Note: the PDK is modified. The flow below ran on ASAP7 with modified .lib files, in which the cells' delays, pin capacitances and power were randomly rescaled. The results are therefore not those of the original ASAP7. The other PDK files (.lef, .gds, wire RC) are unchanged.

`config.mk`:
```
export PLATFORM = asap7
export DESIGN_NAME = kathryn_seq_count_top_flat
export DESIGN_NICKNAME = d
export VERILOG_FILES = /design/src/rtl/kathryn_seq_count_top_if.sv /design/src/rtl/kathryn_seq_count_top.sv /design/src/flat_wrapper.sv
export SDC_FILE = /design/constraint.sdc
export NUM_CORES = 1
export LEC_CHECK = 0
export ABC_CLOCK_PERIOD_IN_PS = 270
export CAP_MARGIN = 30
export CORE_ASPECT_RATIO = 1.4
export CORE_UTILIZATION = 40
export CORNER = TC
export CTS_BUF_LIST = BUFx8_ASAP7_75t_R
export DETAILED_ROUTE_END_ITERATION = 10
export DONT_BUFFER_PORTS = 1
export GPL_ROUTABILITY_DRIVEN = 0
export HOLD_SLACK_MARGIN = 8.0
export RECOVER_POWER = 100
export SLEW_MARGIN = 10
export SYNTH_ARGS = -nofsm -noshare
export SYNTH_HDL_FRONTEND = slang
export SYNTH_SLANG_ARGS = --single-unit
export TC_NLDM_LIB_FILES = /design/modified/asap7sc7p5t_AO_RVT_TT_nldm_211120.lib /design/modified/asap7sc7p5t_INVBUF_RVT_TT_nldm_220122.lib /design/modified/asap7sc7p5t_OA_RVT_TT_nldm_211120.lib /design/modified/asap7sc7p5t_SIMPLE_RVT_TT_nldm_211120.lib /design/modified/asap7sc7p5t_SEQ_RVT_TT_nldm_220123.lib
```
`constraint.sdc`:
```
# times in ps, capacitances in fF
create_clock -name clk -period 270 [get_ports clk]
set_clock_uncertainty 20 [all_clocks]
set_input_delay 13.5 -clock clk [delete_from_list [all_inputs] [get_ports clk]]
set_output_delay 13.5 -clock clk [all_outputs]
set_load 5 [all_outputs]
```
`src/rtl/kathryn_seq_count_top_if.sv`:
```
// Output bundle of the sequence counter: running count, done flag,
// sub-phase count and busy flag. The counter drives it (master) and
// any observer samples it (slave).
interface kathryn_seq_count_top_if #(
   parameter int WIDTH = 8
);
   logic [WIDTH-1:0] a;
   logic [WIDTH-1:0] b;
   logic [WIDTH-1:0] c;
   logic             d;

   modport master (
      output a,
      output b,
      output c,
      output d
   );

   modport slave (
      input a,
      input b,
      input c,
      input d
   );
endinterface

```
`src/rtl/kathryn_seq_count_top.sv`:
```
// Self-running sequence controller: a fixed start-up wait, a counting loop
// that advances a by STEP and c modulo C_MOD, then a terminal done state.
// No data inputs; behaviour depends only on clk and the active-low async rst.
module kathryn_seq_count_top #(
   parameter int WIDTH       = 8,
   parameter int WAIT_CYCLES = 6,
   parameter int LIMIT       = 48,
   parameter int STEP        = 1,
   parameter int C_MOD       = 4
) (
   input  logic                    clk,
   input  logic                    rst,
   kathryn_seq_count_top_if.master bus
);

   // Wait counter only has to reach WAIT_CYCLES-1, so it needs at least one bit.
   localparam int WCW = (WAIT_CYCLES > 1) ? $clog2(WAIT_CYCLES) : 1;

   localparam logic [WCW-1:0]   WAIT_LAST = WCW'(WAIT_CYCLES - 1);
   localparam logic [WIDTH:0]   STEP_W    = (WIDTH + 1)'(STEP);
   localparam logic [WIDTH:0]   LIMIT_W   = (WIDTH + 1)'(LIMIT);
   localparam logic [WIDTH-1:0] LIMIT_N   = WIDTH'(LIMIT);
   localparam logic [WIDTH-1:0] C_MASK    = WIDTH'(C_MOD - 1);
   localparam logic             LIMIT_IS0 = (LIMIT == 0);

   typedef enum logic [1:0] {
      ST_WAIT = 2'b00,
      ST_RUN  = 2'b01,
      ST_DONE = 2'b10
   } state_t;

   state_t           state_q, state_d;
   logic [WCW-1:0]   wait_cnt_q, wait_cnt_d;
   logic [WIDTH-1:0] a_q, a_d;
   logic [WIDTH-1:0] c_q, c_d;
   logic             done_q, done_d;
   logic             busy_q, busy_d;

   // One bit wider than a so the terminal compare can never be fooled by a wrap.
   logic [WIDTH:0]   a_sum;

   // Register all state and outputs; rst low forces the reset values at once.
   always_ff @(posedge clk or negedge rst) begin
      if (!rst) begin
         state_q    <= ST_WAIT;
         wait_cnt_q <= '0;
         a_q        <= '0;
         c_q        <= '0;
         done_q     <= 1'b0;
         busy_q     <= 1'b1;
      end else begin
         state_q    <= state_d;
         wait_cnt_q <= wait_cnt_d;
         a_q        <= a_d;
         c_q        <= c_d;
         done_q     <= done_d;
         busy_q     <= busy_d;
      end
   end

   // Next-state and next-output logic; everything holds unless a phase changes it.
   always_comb begin
      state_d    = state_q;
      wait_cnt_d = wait_cnt_q;
      a_d        = a_q;
      c_d        = c_q;
      done_d     = done_q;
      busy_d     = busy_q;
      a_sum      = {1'b0, a_q} + STEP_W;

      unique case (state_q)
         ST_WAIT: begin
            a_d    = '0;
            c_d    = '0;
            done_d = 1'b0;
            busy_d = 1'b1;
            if (wait_cnt_q == WAIT_LAST) begin
               wait_cnt_d = '0;
               if (LIMIT_IS0) begin
                  state_d = ST_DONE;
                  done_d  = 1'b1;
                  busy_d  = 1'b0;
               end else begin
                  state_d = ST_RUN;
               end
            end else begin
               wait_cnt_d = wait_cnt_q + WCW'(1);
            end
         end

         ST_RUN: begin
            if (a_sum == LIMIT_W) begin
               state_d = ST_DONE;
               a_d     = LIMIT_N;
               c_d     = '0;
               done_d  = 1'b1;
               busy_d  = 1'b0;
            end else begin
               a_d    = a_sum[WIDTH-1:0];
               c_d    = (c_q + WIDTH'(1)) & C_MASK;
               busy_d = 1'b1;
            end
         end

         ST_DONE: begin
            a_d    = LIMIT_N;
            c_d    = '0;
            done_d = 1'b1;
            busy_d = 1'b0;
         end

         default: begin
            state_d    = ST_WAIT;
            wait_cnt_d = '0;
            a_d        = '0;
            c_d        = '0;
            done_d     = 1'b0;
            busy_d     = 1'b1;
         end
      endcase
   end

   assign bus.a = a_q;
   assign bus.b = WIDTH'(done_q);
   assign bus.c = c_q;
   assign bus.d = busy_q;

endmodule

```
`src/flat_wrapper.sv`:
```
// flat-port wrapper written by rule: the top's interface ports become plain ports
module kathryn_seq_count_top_flat 
#(
   parameter int WIDTH       = 8,
   parameter int WAIT_CYCLES = 6,
   parameter int LIMIT       = 48,
   parameter int STEP        = 1,
   parameter int C_MOD       = 4
)
  (clk, rst, bus_a, bus_b, bus_c, bus_d);
  kathryn_seq_count_top_if #(.WIDTH(WIDTH)) bus_i ();
  input  logic clk;
  input  logic rst;
  output wire logic [$bits(bus_i.a)-1:0] bus_a;
  output wire logic [$bits(bus_i.b)-1:0] bus_b;
  output wire logic [$bits(bus_i.c)-1:0] bus_c;
  output wire logic [$bits(bus_i.d)-1:0] bus_d;
  assign bus_a = bus_i.a;
  assign bus_b = bus_i.b;
  assign bus_c = bus_i.c;
  assign bus_d = bus_i.d;
  kathryn_seq_count_top #(.WIDTH(WIDTH), .WAIT_CYCLES(WAIT_CYCLES), .LIMIT(LIMIT), .STEP(STEP), .C_MOD(C_MOD)) u_core (.clk(clk), .rst(rst), .bus(bus_i));
endmodule
```
`asap7_excerpts/config.mk`:
```
# Some lines of asap7/config.mk
# The design's config.mk overrides what is set with ?=.
export DONT_USE_CELLS          = *x1p*_ASAP7* *xp*_ASAP7*
export DONT_USE_CELLS          += SDF* ICG*
export MIN_ROUTING_LAYER       ?= M2
export MIN_CLK_ROUTING_LAYER   ?= M4
export MAX_ROUTING_LAYER       ?= M7
```
`asap7_excerpts/tech.lef`:
```
# Some lines of asap7/lef/asap7_tech_1x_201209.lef
LAYER M2
  TYPE ROUTING ;
  DIRECTION HORIZONTAL ;
  WIDTH 0.018 ;
  PITCH 0.045 0.036 ;
END M2
LAYER M3
  TYPE ROUTING ;
  DIRECTION VERTICAL ;
  PITCH 0.036 ;
  WIDTH 0.018 ;
END M3
LAYER M4
  TYPE ROUTING ;
  DIRECTION HORIZONTAL ;
  PITCH 0.048 ;
  WIDTH 0.024 ;
END M4
LAYER M5
  TYPE ROUTING ;
  DIRECTION VERTICAL ;
  PITCH 0.048 ;
  WIDTH 0.024 ;
END M5
LAYER M6
  TYPE ROUTING ;
  DIRECTION HORIZONTAL ;
  PITCH 0.064 ;
  WIDTH 0.032 ;
END M6
LAYER M7
  TYPE ROUTING ;
  DIRECTION VERTICAL ;
  PITCH 0.064 ;
  WIDTH 0.032 ;
  TYPE ROUTING ;
  DIRECTION VERTICAL ;
END M7
# Some lines of asap7/lef/asap7sc7p5t_28_R_1x_220121a.lef
SITE asap7sc7p5t
  CLASS CORE ;
  SIZE 0.054 BY 0.270 ;
END asap7sc7p5t
```
`asap7_excerpts/setRC.tcl`:
```
# Some lines of asap7/setRC.tcl
# kohm/um and fF/um, for estimates until the routed wires are extracted.
set_layer_rc -layer M2 -resistance 4.62311E-02 -capacitance 1.84542E-01
set_layer_rc -layer M3 -resistance 3.63251E-02 -capacitance 1.53955E-01
set_layer_rc -layer M4 -resistance 2.03083E-02 -capacitance 1.89434E-01
set_layer_rc -layer M5 -resistance 1.93005E-02 -capacitance 1.71593E-01
set_layer_rc -layer M6 -resistance 1.18619E-02 -capacitance 1.76146E-01
set_layer_rc -layer M7 -resistance 1.25311E-02 -capacitance 1.47030E-01
set_wire_rc -signal -resistance 3.23151E-02 -capacitance 1.73323E-01
set_wire_rc -clock -resistance 5.13971E-02 -capacitance 1.44549E-01
```
`asap7_excerpts/modified/cells.lib`:
```
/* modified .lib: these are not the original PDK's values */
/* An excerpt, not the whole library; the values are the modified ones that the flow read. Cells:
   for some kinds of gate, the type with the most instances after synthesis of run 1. Some cells of
   the worst setup path after synthesis of run 1 are included. Delay tables are given for some arcs
   of that path, cut to the rows and columns near its slews and loads. Where several tables fit an
   arc's edges, the slowest sets its delay; tables that set no delay on this path are left out.
   Further tables are examples, with their first few index points only. All files have the units and
   conditions of the first. Other cells, attributes and tables are omitted. */
/* /design/modified/asap7sc7p5t_AO_RVT_TT_nldm_211120.lib (modified) */
library (asap7sc7p5t_AO_RVT_TT_nldm_211120) {
  delay_model : table_lookup;
  capacitive_load_unit (1,ff);
  leakage_power_unit : "1pW";
  time_unit : "1ps";
  voltage_unit : "1V";
  nom_voltage : 0.7;
  lu_table_template (delay_template_7x7_x1) {
    variable_1 : input_net_transition;
    variable_2 : total_output_net_capacitance;
  }
  cell (AO21x1_ASAP7_75t_R) {
    area : 0.08748;
    leakage_power () {
      value : 148.026;
    }
    pin (Y) {
      direction : output;
      function : "(A1 * A2) + (B)";
      timing () {
        related_pin : "B";
        timing_sense : positive_unate;
        timing_type : combinational;
        when : "(!A1 * A2)";
        cell_fall (delay_template_7x7_x1) {
          index_1 ("10, 20");
          index_2 ("0.72, 1.44");
          values ( \
            "12.3527, 14.0615", \
            "13.7857, 15.4832" \
          );
        }
      }
    }
    pin (A1) {
      direction : input;
      capacitance : 0.405898;
      rise_capacitance : 0.405898;
      fall_capacitance : 0.39966;
    }
    pin (A2) {
      direction : input;
      capacitance : 0.416115;
      rise_capacitance : 0.416115;
      fall_capacitance : 0.415815;
    }
    pin (B) {
      direction : input;
      capacitance : 0.416638;
      rise_capacitance : 0.412092;
      fall_capacitance : 0.416638;
    }
  }
}
/* /design/modified/asap7sc7p5t_INVBUF_RVT_TT_nldm_220122.lib (modified) */
library (asap7sc7p5t_INVBUF_RVT_TT_nldm_211120) {
  lu_table_template (delay_template_7x7_x1) {
    variable_1 : input_net_transition;
    variable_2 : total_output_net_capacitance;
  }
  power_lut_template (power_template_7x7_x1) {
    variable_1 : input_transition_time;
    variable_2 : total_output_net_capacitance;
  }
  cell (BUFx2_ASAP7_75t_R) {
    area : 0.0729;
    leakage_power () {
      value : 163.711;
    }
    pin (Y) {
      direction : output;
      function : "A";
      internal_power () {
        related_pin : "A";
        rise_power (power_template_7x7_x1) {
          index_1 ("5, 10, 20");
          index_2 ("1.44, 2.88, 5.76");
          values ( \
            "0.123393, 0.129294, 0.134622", \
            "0.120805, 0.126216, 0.13225", \
            "0.115418, 0.118872, 0.122747" \
          );
        }
      }
    }
    pin (A) {
      direction : input;
      capacitance : 0.528936;
      rise_capacitance : 0.528936;
      fall_capacitance : 0.528888;
    }
  }
  cell (BUFx6f_ASAP7_75t_R) {
    area : 0.1458;
    pin (Y) {
      direction : output;
      function : "A";
      timing () {
        related_pin : "A";
        timing_sense : positive_unate;
        timing_type : combinational;
        cell_fall (delay_template_7x7_x1) {
          index_1 ("5, 10");
          index_2 ("2.88, 5.76");
          values ( \
            "11.2576, 12.8541", \
            "12.5569, 14.1547" \
          );
        }
      }
    }
    pin (A) {
      direction : input;
      capacitance : 1.19084;
      rise_capacitance : 1.18967;
      fall_capacitance : 1.19084;
    }
  }
  cell (INVx1_ASAP7_75t_R) {
    area : 0.04374;
    leakage_power () {
      value : 66.5064;
    }
    pin (Y) {
      direction : output;
      function : "!A";
      timing () {
        related_pin : "A";
        timing_sense : negative_unate;
        timing_type : combinational;
        cell_rise (delay_template_7x7_x1) {
          index_1 ("5, 10");
          index_2 ("0.72, 1.44");
          values ( \
            "5.59479, 7.97141", \
            "7.04648, 9.40888" \
          );
        }
      }
      internal_power () {
        related_pin : "A";
        rise_power (power_template_7x7_x1) {
          index_1 ("5, 10, 20");
          index_2 ("0.72, 1.44, 2.88");
          values ( \
            "0.125223, 0.1285, 0.130713", \
            "0.119724, 0.122815, 0.123762", \
            "0.117796, 0.11975, 0.123634" \
          );
        }
      }
    }
    pin (A) {
      direction : input;
      capacitance : 0.502142;
      rise_capacitance : 0.502142;
      fall_capacitance : 0.501914;
    }
  }
}
/* /design/modified/asap7sc7p5t_OA_RVT_TT_nldm_211120.lib (modified) */
library (asap7sc7p5t_OA_RVT_TT_nldm_211120) {
  lu_table_template (delay_template_7x7_x1) {
    variable_1 : input_net_transition;
    variable_2 : total_output_net_capacitance;
  }
  cell (OA211x2_ASAP7_75t_R) {
    area : 0.11664;
    leakage_power () {
      value : 142.601;
    }
    pin (Y) {
      direction : output;
      function : "(A1 * B * C) + (A2 * B * C)";
      timing () {
        related_pin : "A1";
        timing_sense : positive_unate;
        timing_type : combinational;
        cell_fall (delay_template_7x7_x1) {
          index_1 ("10, 20");
          index_2 ("1.44, 2.88, 5.76");
          values ( \
            "23.0326, 25.7849, 30.2335", \
            "24.6724, 27.4393, 31.9039" \
          );
        }
      }
    }
    pin (A1) {
      direction : input;
      capacitance : 0.444164;
      rise_capacitance : 0.439642;
      fall_capacitance : 0.444164;
    }
    pin (A2) {
      direction : input;
      capacitance : 0.470386;
      rise_capacitance : 0.470152;
      fall_capacitance : 0.470386;
    }
    pin (B) {
      direction : input;
      capacitance : 0.358369;
      rise_capacitance : 0.358369;
      fall_capacitance : 0.35267;
    }
    pin (C) {
      direction : input;
      capacitance : 0.368053;
      rise_capacitance : 0.368053;
      fall_capacitance : 0.360229;
    }
  }
}
/* /design/modified/asap7sc7p5t_SIMPLE_RVT_TT_nldm_211120.lib (modified) */
library (asap7sc7p5t_SIMPLE_RVT_TT_nldm_211120) {
  lu_table_template (delay_template_7x7_x1) {
    variable_1 : input_net_transition;
    variable_2 : total_output_net_capacitance;
  }
  cell (AND3x1_ASAP7_75t_R) {
    area : 0.08748;
    leakage_power () {
      value : 114.866;
    }
    pin (Y) {
      direction : output;
      function : "(A * B * C)";
      timing () {
        related_pin : "A";
        timing_sense : positive_unate;
        timing_type : combinational;
        cell_rise (delay_template_7x7_x1) {
          index_1 ("5, 10, 20");
          index_2 ("0.72, 1.44, 2.88");
          values ( \
            "17.9606, 21.0622, 26.3664", \
            "19.0232, 22.1635, 27.4069", \
            "21.3734, 24.4235, 29.7184" \
          );
        }
      }
    }
    pin (A) {
      direction : input;
      capacitance : 0.513087;
      rise_capacitance : 0.512519;
      fall_capacitance : 0.513087;
    }
    pin (B) {
      direction : input;
      capacitance : 0.481123;
      rise_capacitance : 0.481123;
      fall_capacitance : 0.470758;
    }
    pin (C) {
      direction : input;
      capacitance : 0.480492;
      rise_capacitance : 0.480492;
      fall_capacitance : 0.469171;
    }
  }
  cell (NAND3x1_ASAP7_75t_R) {
    area : 0.16038;
    leakage_power () {
      value : 109.967;
    }
    pin (Y) {
      direction : output;
      function : "(!A) + (!B) + (!C)";
      timing () {
        related_pin : "A";
        timing_sense : negative_unate;
        timing_type : combinational;
        cell_rise (delay_template_7x7_x1) {
          index_1 ("5, 10, 20");
          index_2 ("0.72, 1.44");
          values ( \
            "5.6374, 7.48896", \
            "6.58781, 8.44996", \
            "8.53371, 10.4642" \
          );
        }
      }
    }
    pin (A) {
      direction : input;
      capacitance : 1.07367;
      rise_capacitance : 1.07277;
      fall_capacitance : 1.07367;
    }
    pin (B) {
      direction : input;
      capacitance : 1.04607;
      rise_capacitance : 1.04607;
      fall_capacitance : 1.00195;
    }
    pin (C) {
      direction : input;
      capacitance : 1.00264;
      rise_capacitance : 1.00264;
      fall_capacitance : 0.954351;
    }
  }
  cell (NOR2x1_ASAP7_75t_R) {
    area : 0.08748;
    leakage_power () {
      value : 94.3722;
    }
    pin (Y) {
      direction : output;
      function : "(!A * !B)";
      timing () {
        related_pin : "A";
        timing_sense : negative_unate;
        timing_type : combinational;
        cell_rise (delay_template_7x7_x1) {
          index_1 ("5, 10");
          index_2 ("0.72, 1.44");
          values ( \
            "9.30614, 12.1194", \
            "10.8138, 13.6492" \
          );
        }
      }
    }
    pin (A) {
      direction : input;
      capacitance : 0.86117;
      rise_capacitance : 0.828819;
      fall_capacitance : 0.86117;
    }
    pin (B) {
      direction : input;
      capacitance : 0.874775;
      rise_capacitance : 0.874775;
      fall_capacitance : 0.872651;
    }
  }
  cell (OR3x1_ASAP7_75t_R) {
    area : 0.08748;
    leakage_power () {
      value : 166.949;
    }
    pin (Y) {
      direction : output;
      function : "(A) + (B) + (C)";
    }
    pin (A) {
      direction : input;
      capacitance : 0.502783;
      rise_capacitance : 0.502783;
      fall_capacitance : 0.501;
    }
    pin (B) {
      direction : input;
      capacitance : 0.470103;
      rise_capacitance : 0.460482;
      fall_capacitance : 0.470103;
    }
    pin (C) {
      direction : input;
      capacitance : 0.470346;
      rise_capacitance : 0.459827;
      fall_capacitance : 0.470346;
    }
  }
  cell (OR5x1_ASAP7_75t_R) {
    area : 0.11664;
    pin (Y) {
      direction : output;
      function : "(A) + (B) + (C) + (D) + (E)";
      timing () {
        related_pin : "C";
        timing_sense : positive_unate;
        timing_type : combinational;
        cell_fall (delay_template_7x7_x1) {
          index_1 ("10, 20, 40, 80");
          index_2 ("1.44, 2.88, 5.76");
          values ( \
            "38.9235, 44.7397, 54.2369", \
            "40.559, 46.3814, 55.8678", \
            "43.6668, 49.4709, 58.9626", \
            "48.8827, 54.8622, 64.4557" \
          );
        }
      }
    }
    pin (A) {
      direction : input;
      capacitance : 0.439162;
      rise_capacitance : 0.439162;
      fall_capacitance : 0.438002;
    }
    pin (B) {
      direction : input;
      capacitance : 0.399217;
      rise_capacitance : 0.389433;
      fall_capacitance : 0.399217;
    }
    pin (C) {
      direction : input;
      capacitance : 0.397805;
      rise_capacitance : 0.38774;
      fall_capacitance : 0.397805;
    }
    pin (D) {
      direction : input;
      capacitance : 0.398341;
      rise_capacitance : 0.388485;
      fall_capacitance : 0.398341;
    }
    pin (E) {
      direction : input;
      capacitance : 0.430052;
      rise_capacitance : 0.419483;
      fall_capacitance : 0.430052;
    }
  }
  cell (TIEHIx1_ASAP7_75t_R) {
    area : 0.04374;
    leakage_power () {
      value : 1.0785;
    }
    pin (H) {
      direction : output;
      function : "1";
    }
  }
  cell (XNOR2x1_ASAP7_75t_R) {
    area : 0.17496;
    leakage_power () {
      value : 232.348;
    }
    pin (Y) {
      direction : output;
      function : "(A * B) + (!A * !B)";
      timing () {
        related_pin : "A";
        timing_sense : positive_unate;
        timing_type : combinational;
        when : "B";
        cell_rise (delay_template_7x7_x1) {
          index_1 ("5, 10");
          index_2 ("0.72, 1.44");
          values ( \
            "17.5355, 19.5123", \
            "18.8414, 20.7313" \
          );
        }
      }
    }
    pin (A) {
      direction : input;
      capacitance : 1.51956;
      rise_capacitance : 1.48636;
      fall_capacitance : 1.51956;
    }
    pin (B) {
      direction : input;
      capacitance : 1.51635;
      rise_capacitance : 1.50544;
      fall_capacitance : 1.51635;
    }
  }
}
/* /design/modified/asap7sc7p5t_SEQ_RVT_TT_nldm_220123.lib (modified) */
library (asap7sc7p5t_SEQ_RVT_TT_nldm_220123) {
  lu_table_template (delay_template_7x7) {
    variable_1 : input_net_transition;
    variable_2 : total_output_net_capacitance;
  }
  power_lut_template (passive_power_template_7x1) {
    variable_1 : input_transition_time;
  }
  cell (DFFASRHQNx1_ASAP7_75t_R) {
    area : 0.37908;
    leakage_power () {
      value : 326.067;
    }
    pin (QN) {
      direction : output;
      function : "IQN";
      timing () {
        related_pin : "CLK";
        timing_sense : non_unate;
        timing_type : rising_edge;
        cell_fall (delay_template_7x7) {
          index_1 ("5, 10, 20");
          index_2 ("1.44, 2.88, 5.76");
          values ( \
            "34.8798, 40.3297, 48.3872", \
            "35.9147, 41.3672, 49.4247", \
            "37.9301, 43.3837, 51.4426" \
          );
        }
      }
    }
    pin (CLK) {
      direction : input;
      capacitance : 0.314771;
      rise_capacitance : 0.314771;
      fall_capacitance : 0.313545;
      internal_power () {
        when : "(!D * !RESETN * !SETN * !QN)";
        rise_power (passive_power_template_7x1) {
          index_1 ("5, 10, 20");
          values ( \
            "0.18958, 0.187517, 0.184052" \
          );
        }
      }
    }
    pin (D) {
      direction : input;
      capacitance : 0.381942;
      rise_capacitance : 0.381942;
      fall_capacitance : 0.379953;
    }
    pin (RESETN) {
      direction : input;
      capacitance : 0.503057;
      rise_capacitance : 0.503057;
      fall_capacitance : 0.50138;
    }
    pin (SETN) {
      direction : input;
      capacitance : 0.734026;
      rise_capacitance : 0.732523;
      fall_capacitance : 0.734026;
    }
    ff (IQN,IQNN) {
      clear : "!SETN";
      clocked_on : "CLK";
      next_state : "!D";
      preset : "!RESETN";
    }
  }
}
```
# results with the modified .lib
Word-level counts from Yosys, hierarchy flattened
Index checks and enable logic that the tools add are counted.
Storage, ports and cells
  word-level logic and storage cells: 32
  output and inout port bits: 25
  bits of input ports: 2
  register bits after elaboration: 23
Operators by class
  mux-type cells: 13
  reduce and logical (&&, ||, !) cells: 3
  add/sub/neg operators: 3
  bitwise gates (word level): 1
  equality and inequality tests: 6
Operators by type and width (count)
  $mux W8: 2
  $pmux W8 S2: 1
  $add A8 B1 Y9 const B: 1
  $eq A9 B6 Y1 const B: 1
  $mux W2: 3
  $pmux W2 S3: 1
  $pmux W3 S2: 1
  $ne A2 B1 Y1 const B: 2
  $pmux W1 S2: 2
  $add A3 B1 Y3 const B: 1
  $eq A3 B3 Y1 const B: 1
  $mux W3: 1
  $reduce_and A3 Y1: 1
  $add A2 B1 Y2 const B: 1
  $eq A2 B1 Y1 const B: 1
  $eq A2 B2 Y1 const B: 1
  $logic_not A2 Y1: 1
  $mux W1: 2
  $reduce_or A2 Y1: 1
  $not A1 Y1: 1

Depth between registers and ports, before layout
Gate-level depths: netlist of run 1.
  depth after elaboration: 4
  mapped depth: 5
  depth with buffers taken out: 3

Worst setup path after synthesis of run 1
Ideal clock, no wire load.
  kind: flip-flop to flip-flop
  from: register u_core.a_q[0], in the netlist u_core.bus.a[0]
  to: register u_core.state_q[0]
  setup slack: 112.1 ps
  data required time: 245.8 ps
  library setup time: 4.2 ps
  cell stages (with the launch flop): 5
  data arrival time: 133.7 ps
  buffers on the path: 1
  clock period less this slack: 157.9 ps
  cell sequence: DFFASRHQNx1 OR5x1 OA211x2 AO21x1 BUFx6f
On the way
  cells in the longest elaborated chain, start to end: 4
RTL lines
  start: declaration: RTL line kathryn_seq_count_top.sv:34  | logic [WIDTH-1:0] a_q, a_d;
  start signal: assignment: RTL line kathryn_seq_count_top.sv:47  | a_q <= '0;
  start signal: assignment: RTL line kathryn_seq_count_top.sv:54  | a_q <= a_d;
  $add A8 B1 Y9: RTL line kathryn_seq_count_top.sv:69  | a_sum = {1'b0, a_q} + STEP_W;
  $eq A9 B6 Y1: RTL line kathryn_seq_count_top.sv:92  | if (a_sum == LIMIT_W) begin
  $ne A2 B1 Y1 (no source line)
  $reduce_and A3 Y1 (no source line)
  end signal: assignment: RTL line kathryn_seq_count_top.sv:52  | state_q <= state_d;
  end: declaration: RTL line kathryn_seq_count_top.sv:32  | state_t state_q, state_d;
No other way between the ends.
A chain may end at the register's enable or synchronous reset.

Worst setup path in the final report of run 1
  from: register u_core.a_q[0], in the netlist u_core.bus.a[0]
  to: register u_core.busy_q, in the netlist u_core.bus.d
On the way
  cells in the longest elaborated chain, start to end: 4
RTL lines
  $add A8 B1 Y9: RTL line kathryn_seq_count_top.sv:69
  $eq A9 B6 Y1: RTL line kathryn_seq_count_top.sv:92
  $mux W1: RTL line kathryn_seq_count_top.sv:92
  $pmux W1 S2: RTL line kathryn_seq_count_top.sv:71  | unique case (state_q)
  named net u_core.busy_d: RTL line kathryn_seq_count_top.sv:37  | logic busy_q, busy_d;
  end signal: assignment: RTL line kathryn_seq_count_top.sv:57  | busy_q <= busy_d;
  end: declaration: RTL line kathryn_seq_count_top.sv:37
The timed path passes the listed nets, and every way through them passes these cells.

Use of the excerpt's cells after synthesis of run 1
Cells by type
  BUFx2: count 18, area 1.312 um2
  DFFASRHQNx1: count 17, area 6.444 um2
  INVx1: count 17, area 0.744 um2
  AND3x1: count 7, area 0.612 um2
  AO21x1: count 5, area 0.437 um2
  OA211x2: count 4, area 0.467 um2
  OR3x1: count 4, area 0.350 um2
  XNOR2x1: count 2, area 0.350 um2
  OR5x1: count 2, area 0.233 um2
  NAND3x1: count 1, area 0.160 um2
  BUFx6f: count 1, area 0.146 um2
  NOR2x1: count 1, area 0.087 um2
  TIEHIx1: count 1, area 0.044 um2
  other types (13): count 21, area 2.245 um2
  total: count 101, area 13.632 um2

Cell delays on the worst setup path before layout of run 1
Ideal clock, no wire load.
Start of the path
  kind: flip-flop to flip-flop
  launch clock arrival: 0.0 ps
Arc by arc
  DFFASRHQNx1: timing arc CLK -> QN, transitions rise -> fall, input slew 0.0 ps, output load 3.63 fF, cell delay 41.4 ps, output arrival 41.4 ps
  OR5x1: timing arc C -> Y, transitions fall -> fall, input slew 25.7 ps, output load 1.44 fF, cell delay 41.5 ps, output arrival 82.8 ps
  OA211x2: timing arc A1 -> Y, transitions fall -> fall, input slew 17.3 ps, output load 2.58 fF, cell delay 26.4 ps, output arrival 109.3 ps
  AO21x1: timing arc B -> Y, transitions fall -> fall, input slew 13.6 ps, output load 1.19 fF, cell delay 14.0 ps, output arrival 123.2 ps
  BUFx6f: timing arc A -> Y, transitions fall -> fall, input slew 7.4 ps, output load 0.38 fF, cell delay 10.5 ps, output arrival 133.7 ps
End of the path
  data arrival time: 133.7 ps
  data required time: 245.8 ps
  setup slack: 112.1 ps

# results with the modified .lib
==> metrics.cfg, run 1 <==
[timing]
hold_slack_ps = 14.5
clock.fmax_mhz = 6300
grt_setup_unrepaired = no
maxSlewHeadroom_pct = 83.4
tns_ps = 0
final_min_period_over_clock_period_pct = 58.8
slew_viol_final = 0
hold_viol_final = 0
min_period_ps = 159
finalWorstSetupSlack_ps = 111
worst_margin_slew_ps = 53.2
number_of_setup_violations_in_the_final_report = 0

[worst_setup_path]
cp-end-kind = register
slowest_cp_cell = DFFASRHQNx1_ASAP7_75t_R
setup_crit_start_kind = register
r2r.worst_path.cells = 3
worst_path_largest_cell_delay_ps = 45
arrival_ps = 165
critPathKind = reg -> reg
path_cells = OR5x1, OA211x2, OR2x2
r2r-start = u_core.bus.a[0]
cp_data_required_time_ps = 276
r2r_end = u_core.bus.d
reg2reg_setup_slack_ps = 111
worstPathMaxFanout = 7

[floorplanning]
die_area_um2 = 61.7
die_h_um = 8.91
die_w_um = 6.93
floorplan.initialDensity_pct = 41.6
core_region_area_um2 = 32.8
io_pins = 27
number_of_rows_in_the_core_area = 25

[place]
dpl_cell_area_um2 = 14.8
dpl.hpwl_um = 174
dp.cells = 159
placement.setup.worst_slack_ps = 113
portBuffers = 0

[detailed_routing]
via_count_of_the_routed_design = 859
m4WireLength_um = 17
detailedRoute.firstPassIterationCount = 2
top_signal_layer_used = M5
route.detailed.vias_per_inst = 5.11
detail_route.iter0.violations = 6
drt.antenna.violating_nets = 0
routedWlPerCell_um = 1.36
finalWirelength_um = 228
detail_route.wirelength.m2_um = 81
routed-wl-m3_um = 111
drc = 0

[worst_hold_path]
worst_hold_path_type = in -> async

[clocking]
post-cts-setup-buffer-count = 0
root_buffer_cell = BUFx8_ASAP7_75t_R
cts_buffers = 3
clkLatencyLatePin_ps = 30
cts_tree = built
cts_hold_buf = 5
cts-htree-levels = 1
tritoncts_sinks = 17
cts.clk_slew.worst_paths_ps = 9
ctsResizeCount = 0
cts-root-to-sink-buffers = 2

[global_route]
grt_pass1_wl_um = 360
grt.overflow.total = 0
groute.usage.overall_pct = 4.61
grt_start_max_net_pins = 18
first_global_vias = 828

[synthesis]
post_synth.cell_area_avg_um2 = 0.135
synth.top_cells.by_area = DFFASRHQNx1_ASAP7_75t_R (47%), BUFx2_ASAP7_75t_R (9.6%), INVx1_ASAP7_75t_R (5.5%), AND3x1_ASAP7_75t_R (4.5%), OA211x2_ASAP7_75t_R (3.4%)
synth_largest_type_area_fraction_pct = 47.3
synth_cells = 101
synth_area_um2 = 13.6
synth.lib_cells_used.distinct = 26
yosysWarnings = 1
postSynthRegisterBits = 17
ys_seq_area_share_pct = 47.3
post-synth-top-area-cell = DFFASRHQNx1_ASAP7_75t_R

[layout]
n_antenna_cell = 0
post_route_cells_drive_above_1_share_pct = 18.6
layout.cell_area.non_filler_um2 = 15.7
utilization_pct = 47.9
final-instance-count-excl-fill = 168
layout-area-overhead-vs-synth_pct = 15.3
final_net_count = 121

[run]
maxCapViolCount = 0

[power]
power-per-cell-area_nw_per_um2 = 5970
post-layout-total-power_mw = 0.0939
power.leakage_nw = 13.3
vdd_drop_max_mv = 2.78

[status]
status = complete, no violations

==> per-layer routing <==
| layer | up-vias | track usage, % |
|---|---|---|
| M7 | - | 0 |
| M2 | 475 | 8.80 |
| M4 | 19 | 1.78 |
| M3 | 53 | 9.16 |
| M5 | 0 | 2.83 |
| M1 | 312 | - |
| M6 | 0 | 0 |
==> Yosys cell counts, drive strengths merged <==
library cell and n:
AOI21 1, NAND3 1, OA211 4, AND2 4, AO21 5, OR2 1
INV 17, OAI21 3, TIELO 1, NOR2 1, OR4 2, OA21 1
XOR2 2, AND4 1, OR3 4, OR5 2, BUF 20, DFFASRHQN 17
AND5 2, AND3 7, TIEHI 1, NAND2 1, XNOR2 3
==> sequential cells by signal, indices dropped and copies added, names as in the netlist <==
register	cells
u_core.bus.a	8
u_core.wait_cnt_q	3
u_core.bus.c	2
u_core.state_q	2
u_core.bus.d	1
u_core.done_q	1
==> cells by family (layout without fill, tap and decap cells) <==
| group | Yosys count | count (layout) | synth area share [%] |
|---|---|---|---|
| xor gates and xnor gates | 5 | 5 | 6.10 |
| AOI/OAI and AO/OA | 14 | 14 | 10.8 |
| and+or+nand+nor | 26 | 26 | 18.4 |
| DFF | 17 | 17 | 47.3 |
| buffers and inverters | 37 | 26 | 16.8 |
| other | 2 | 30 | 0.642 |
==> worst max-delay path by stage <==
stage                          from  slack, ps           endpoint
floorplan           u_core.bus.a[0]        112  u_core.state_q[0]
global placement    u_core.bus.a[0]        113       u_core.bus.d
detailed placement  u_core.bus.a[1]        113       u_core.bus.d
CTS                 u_core.bus.a[1]        112       u_core.bus.d
global route        u_core.bus.a[1]        109       u_core.bus.d
finish              u_core.bus.a[0]        111       u_core.bus.d
==> cell type report <==
cell class                      count  area (um2)
Sequential cell                    17        6.44
Timing Repair Buffer                5       0.365
Tap cell                           50        1.46
Multi-Input combinational cell     45        4.81
Clock buffer                        3       0.525
Tie cell                           30        1.31
Fill cell                         187        17.1
Inverter                           17       0.744
Clock inverter                      1      0.0583
==> critical path, delay by kind of cell (launching register included) <==
| family | cells | cell delay [ps] |
|---|---|---|
| AO/OA/AOI/OAI | 1 | 28 |
| flip-flops | 1 | 45 |
| AND/OR/NAND/NOR | 2 | 62 |
==> power breakdown <==
group          internal (mW)  total (mW)  switching (mW)
registers             0.0375      0.0375               0
clock network         0.0278      0.0471          0.0193
logic               0.000670     0.00927         0.00859
==> layout by cell type (no fill, tap or decap) <==
cell	instances
OA21x2_ASAP7_75t_R	1
NAND3x1_ASAP7_75t_R	1
BUFx8_ASAP7_75t_R	3
XNOR2x2_ASAP7_75t_R	1
INVx2_ASAP7_75t_R	1
AND4x1_ASAP7_75t_R	1
NAND2x1_ASAP7_75t_R	1
OR2x2_ASAP7_75t_R	1
BUFx2_ASAP7_75t_R	5
TIELOx1_ASAP7_75t_R	13
OR3x1_ASAP7_75t_R	4
AND5x1_ASAP7_75t_R	2
INVx1_ASAP7_75t_R	17
AO21x1_ASAP7_75t_R	5
NOR2x1_ASAP7_75t_R	1
TIEHIx1_ASAP7_75t_R	17
OA211x2_ASAP7_75t_R	4
AND2x2_ASAP7_75t_R	4
AND3x1_ASAP7_75t_R	7
OAI21x1_ASAP7_75t_R	3
XNOR2x1_ASAP7_75t_R	2
AOI21x1_ASAP7_75t_R	1
OR4x1_ASAP7_75t_R	2
DFFASRHQNx1_ASAP7_75t_R	17
OR5x1_ASAP7_75t_R	2
XOR2x2_ASAP7_75t_R	2
No activity file was read; power rests on OpenSTA's default activity.
==> run 2, diff against run 1 <==
Settings changed: ABC_AREA set to 1, ABC_CLOCK_PERIOD_IN_PS 270 to 140.
Clock period 270 ps to 140 ps, I/O delays scaled along.
# results with the modified .lib
==> run 2 against run 1 <==
Net effect:
- the flow now finishes with violations (setup timing)
- global-route usage rose by 0.19 points
- combinational power up 96%
- cell area grew 25%
- sequential power increased by 93%
- first-iteration DRC count fell by 17%
- cell count rose by 27%
- non-clock buffer count up 23
- die area rose by 8.2%
- maximum frequency increased by 10%
- register-to-register slack lost 120 ps
- clock power rose by 96%
- power rose by 95%
- highest routed layer unchanged
==> metrics.cfg, run 2 <==
[status]
status = finished with violations
failing_checks = setup timing

[timing]
grt_setup_unrepaired = yes
worst_margin_slew_ps = 41.3
finalWorstSetupSlack_ps = -3.81
maxSlewHeadroom_pct = 87.1
clock.fmax_mhz = 6950
slew_viol_final = 0
final_min_period_over_clock_period_pct = 103
hold_viol_final = 0
number_of_setup_violations_in_the_final_report = 2
hold_slack_ps = 16.5
min_period_ps = 144

[layout]
fillers = 216
number_of_flip_flops_in_the_largest_register = 8
n_antenna_cell = 0
layout-area-overhead-vs-synth_pct = 29.9
final_cell_mix = BUFx3_ASAP7_75t_R (21), INVx1_ASAP7_75t_R (18), NAND2x1_ASAP7_75t_R (18), DFFASRHQNx1_ASAP7_75t_R (17), TIEHIx1_ASAP7_75t_R (17)
final-instance-count-excl-fill = 214
post_route_cells_drive_above_1_share_pct = 34.0
mostFrequentLayoutCell = BUFx3_ASAP7_75t_R
final_net_count = 165

[synthesis]
post-synth-top-area-cell = DFFASRHQNx1_ASAP7_75t_R
ys_seq_area_share_pct = 42.5
ys_top_cells_by_count = NAND2x1_ASAP7_75t_R (20), INVx1_ASAP7_75t_R (19), BUFx2_ASAP7_75t_R (18)
synth_cells = 120
yosys_most_used_dff = DFFASRHQNx1_ASAP7_75t_R
post_synth.cell_area_avg_um2 = 0.126
postSynthRegisterBits = 17
synth.top_cells.by_area = DFFASRHQNx1_ASAP7_75t_R (43%), NAND2x1_ASAP7_75t_R (12%), BUFx2_ASAP7_75t_R (8.7%), INVx1_ASAP7_75t_R (5.5%), AO21x1_ASAP7_75t_R (3.5%)
synth_largest_type_area_fraction_pct = 42.5
async_set_reset_flop_share_out_of_synthesis_pct = 100
yosysWarnings = 1
yosysMostFrequentCell = NAND2x1_ASAP7_75t_R
synth_area_um2 = 15.1
synth.lib_cells_used.distinct = 25

[clocking]
root_buffer_cell = BUFx8_ASAP7_75t_R
tritoncts_sinks = 17
cts_buffers = 3
clkLatencyLatePin_ps = 30
cts_tree = built
cts-htree-levels = 1
post-cts-setup-buffer-count = 0
cts-root-to-sink-buffers = 2
cts.clk_slew.worst_paths_ps = 9

[run]
maxCapViolCount = 0

[worst_setup_path]
cp_data_required_time_ps = 140
setup_crit_start_kind = register
cp-end-kind = register
worstPathMaxFanout = 4
arrival_ps = 144
critPathKind = reg -> reg

[place]
portBuffers = 0
dp.cells = 204
dpl.hpwl_um = 207

[global_route]
grt_pass1_wl_um = 408
grt_start_max_net_pins = 18
groute.usage.overall_pct = 4.80
first_global_vias = 1002
grt.overflow.total = 0

[floorplanning]
core_region_area_um2 = 36.0
io_pins = 27
floorplan.initialDensity_pct = 42.1
die_h_um = 9.28
number_of_rows_in_the_core_area = 26
die_w_um = 7.20
die_area_um2 = 66.8

[detailed_routing]
m4WireLength_um = 19
routedWlPerCell_um = 1.12
drt.antenna.violating_nets = 0
route.detailed.vias_per_inst = 4.47
detailedRoute.firstPassIterationCount = 2
drc = 0
via_count_of_the_routed_design = 957
finalWirelength_um = 240
detail_route.wirelength.m2_um = 79
detail_route.iter0.violations = 5
routed-wl-m3_um = 129

[power]
vdd_drop_max_mv = 3.96
power-per-cell-area_nw_per_um2 = 9280
post-layout-total-power_mw = 0.183
power.leakage_nw = 21.1

[worst_hold_path]
worst_hold_path_type = in -> async

## run 2: changes by cell type after synthesis, sizes merged, moves of 3 or more
cell	before	now
AOI21	1	4
NOR2	1	7
INV	17	28
AND2	4	1
AND3	7	3
NAND2	1	23
OR3	4	0
OA211	4	0
## run 2: repair_timing
action	CTS	global route
endpoints found under the setup margin	6	9
pin swaps	2	1
gates cloned	0	0
gates resized for setup	3	0
endpoints found under the hold margin	17	0
hold buffers	6	0
## run 2: kinds of logic after synthesis
group	synth area share, %
buffers and inverters	18.1
AND/OR/NAND/NOR	25.8
flip-flops	42.5
AO/OA/AOI/OAI	9.72
XOR/XNOR	3.27
other	0.577
## run 2: cell type report
cell class | instances | area (um2) | area share [%]
flip-flops and latches | 17 | 6.44 | 32.7
clock buffers | 3 | 0.525 | 2.67
clock inverters | 1 | 0.0583 | 0.296
well taps | 52 | 1.52 | 7.70
repair buffers | 28 | 2.35 | 11.9
tie cells | 30 | 1.31 | 6.67
inverters | 28 | 1.49 | 7.56
multi-input cells | 55 | 5.99 | 30.4
## run 2: critical path: stages (launching register included)
cell and delay (ps):
DFFASRHQNx1_ASAP7_75t_R 37, INVx2_ASAP7_75t_R 12, NAND2x1_ASAP7_75t_R 5, OR2x2_ASAP7_75t_R 19, INVx2_ASAP7_75t_R 6, AOI21x1_ASAP7_75t_R 5, AOI21x1_ASAP7_75t_R 15, NAND2x2_ASAP7_75t_R 9
INVx3_ASAP7_75t_R 5
## run 2: final timing paths
kind	slack [ps]	cells past startpoint	from	to
worst max-delay path	-4	8	u_core.bus.a[5]	u_core.state_q[1]
min in group clk	20	2	u_core.bus.a[5]	u_core.bus.a[5]
worst max register to register	-4	8	u_core.bus.a[5]	u_core.state_q[1]
worst min-delay path	17	6	rst	u_core.wait_cnt_q[1]
worst min register to register	20	2	u_core.bus.a[5]	u_core.bus.a[5]
max in group asynchronous	64	6	rst	u_core.bus.d
## run 2: power by group
part	internal [mW]	switching [mW]
Clock	0.0536	0.0385
Sequential	0.0723	0
Combinational	0.00154	0.0167
## run 2: stage by stage
step	setup TNS (ps)	util (%)	worst slack (ps)	instance area, um2
floorplan	-27.4	-	-7.79	16.5
global placement	-7.31	51.7	-3.30	18.6
detailed placement	-11.8	51.7	-5.15	18.6
CTS	-11.0	54.7	-5.16	19.7
global route	-45.8	54.7	-8.51	19.7
finish	-6.72	54.7	-3.81	19.7
## run 2: routing by layer
layer | vias to the layer above | share of wire [%] | track usage [%]
M7 | - | 0 | 0
M6 | 0 | 0 | 0
M5 | 0 | 5.0 | 2.21
M4 | 17 | 7.9 | 1.79
M3 | 44 | 54 | 10.2
M2 | 509 | 33 | 9.07
M1 | 387 | - | -
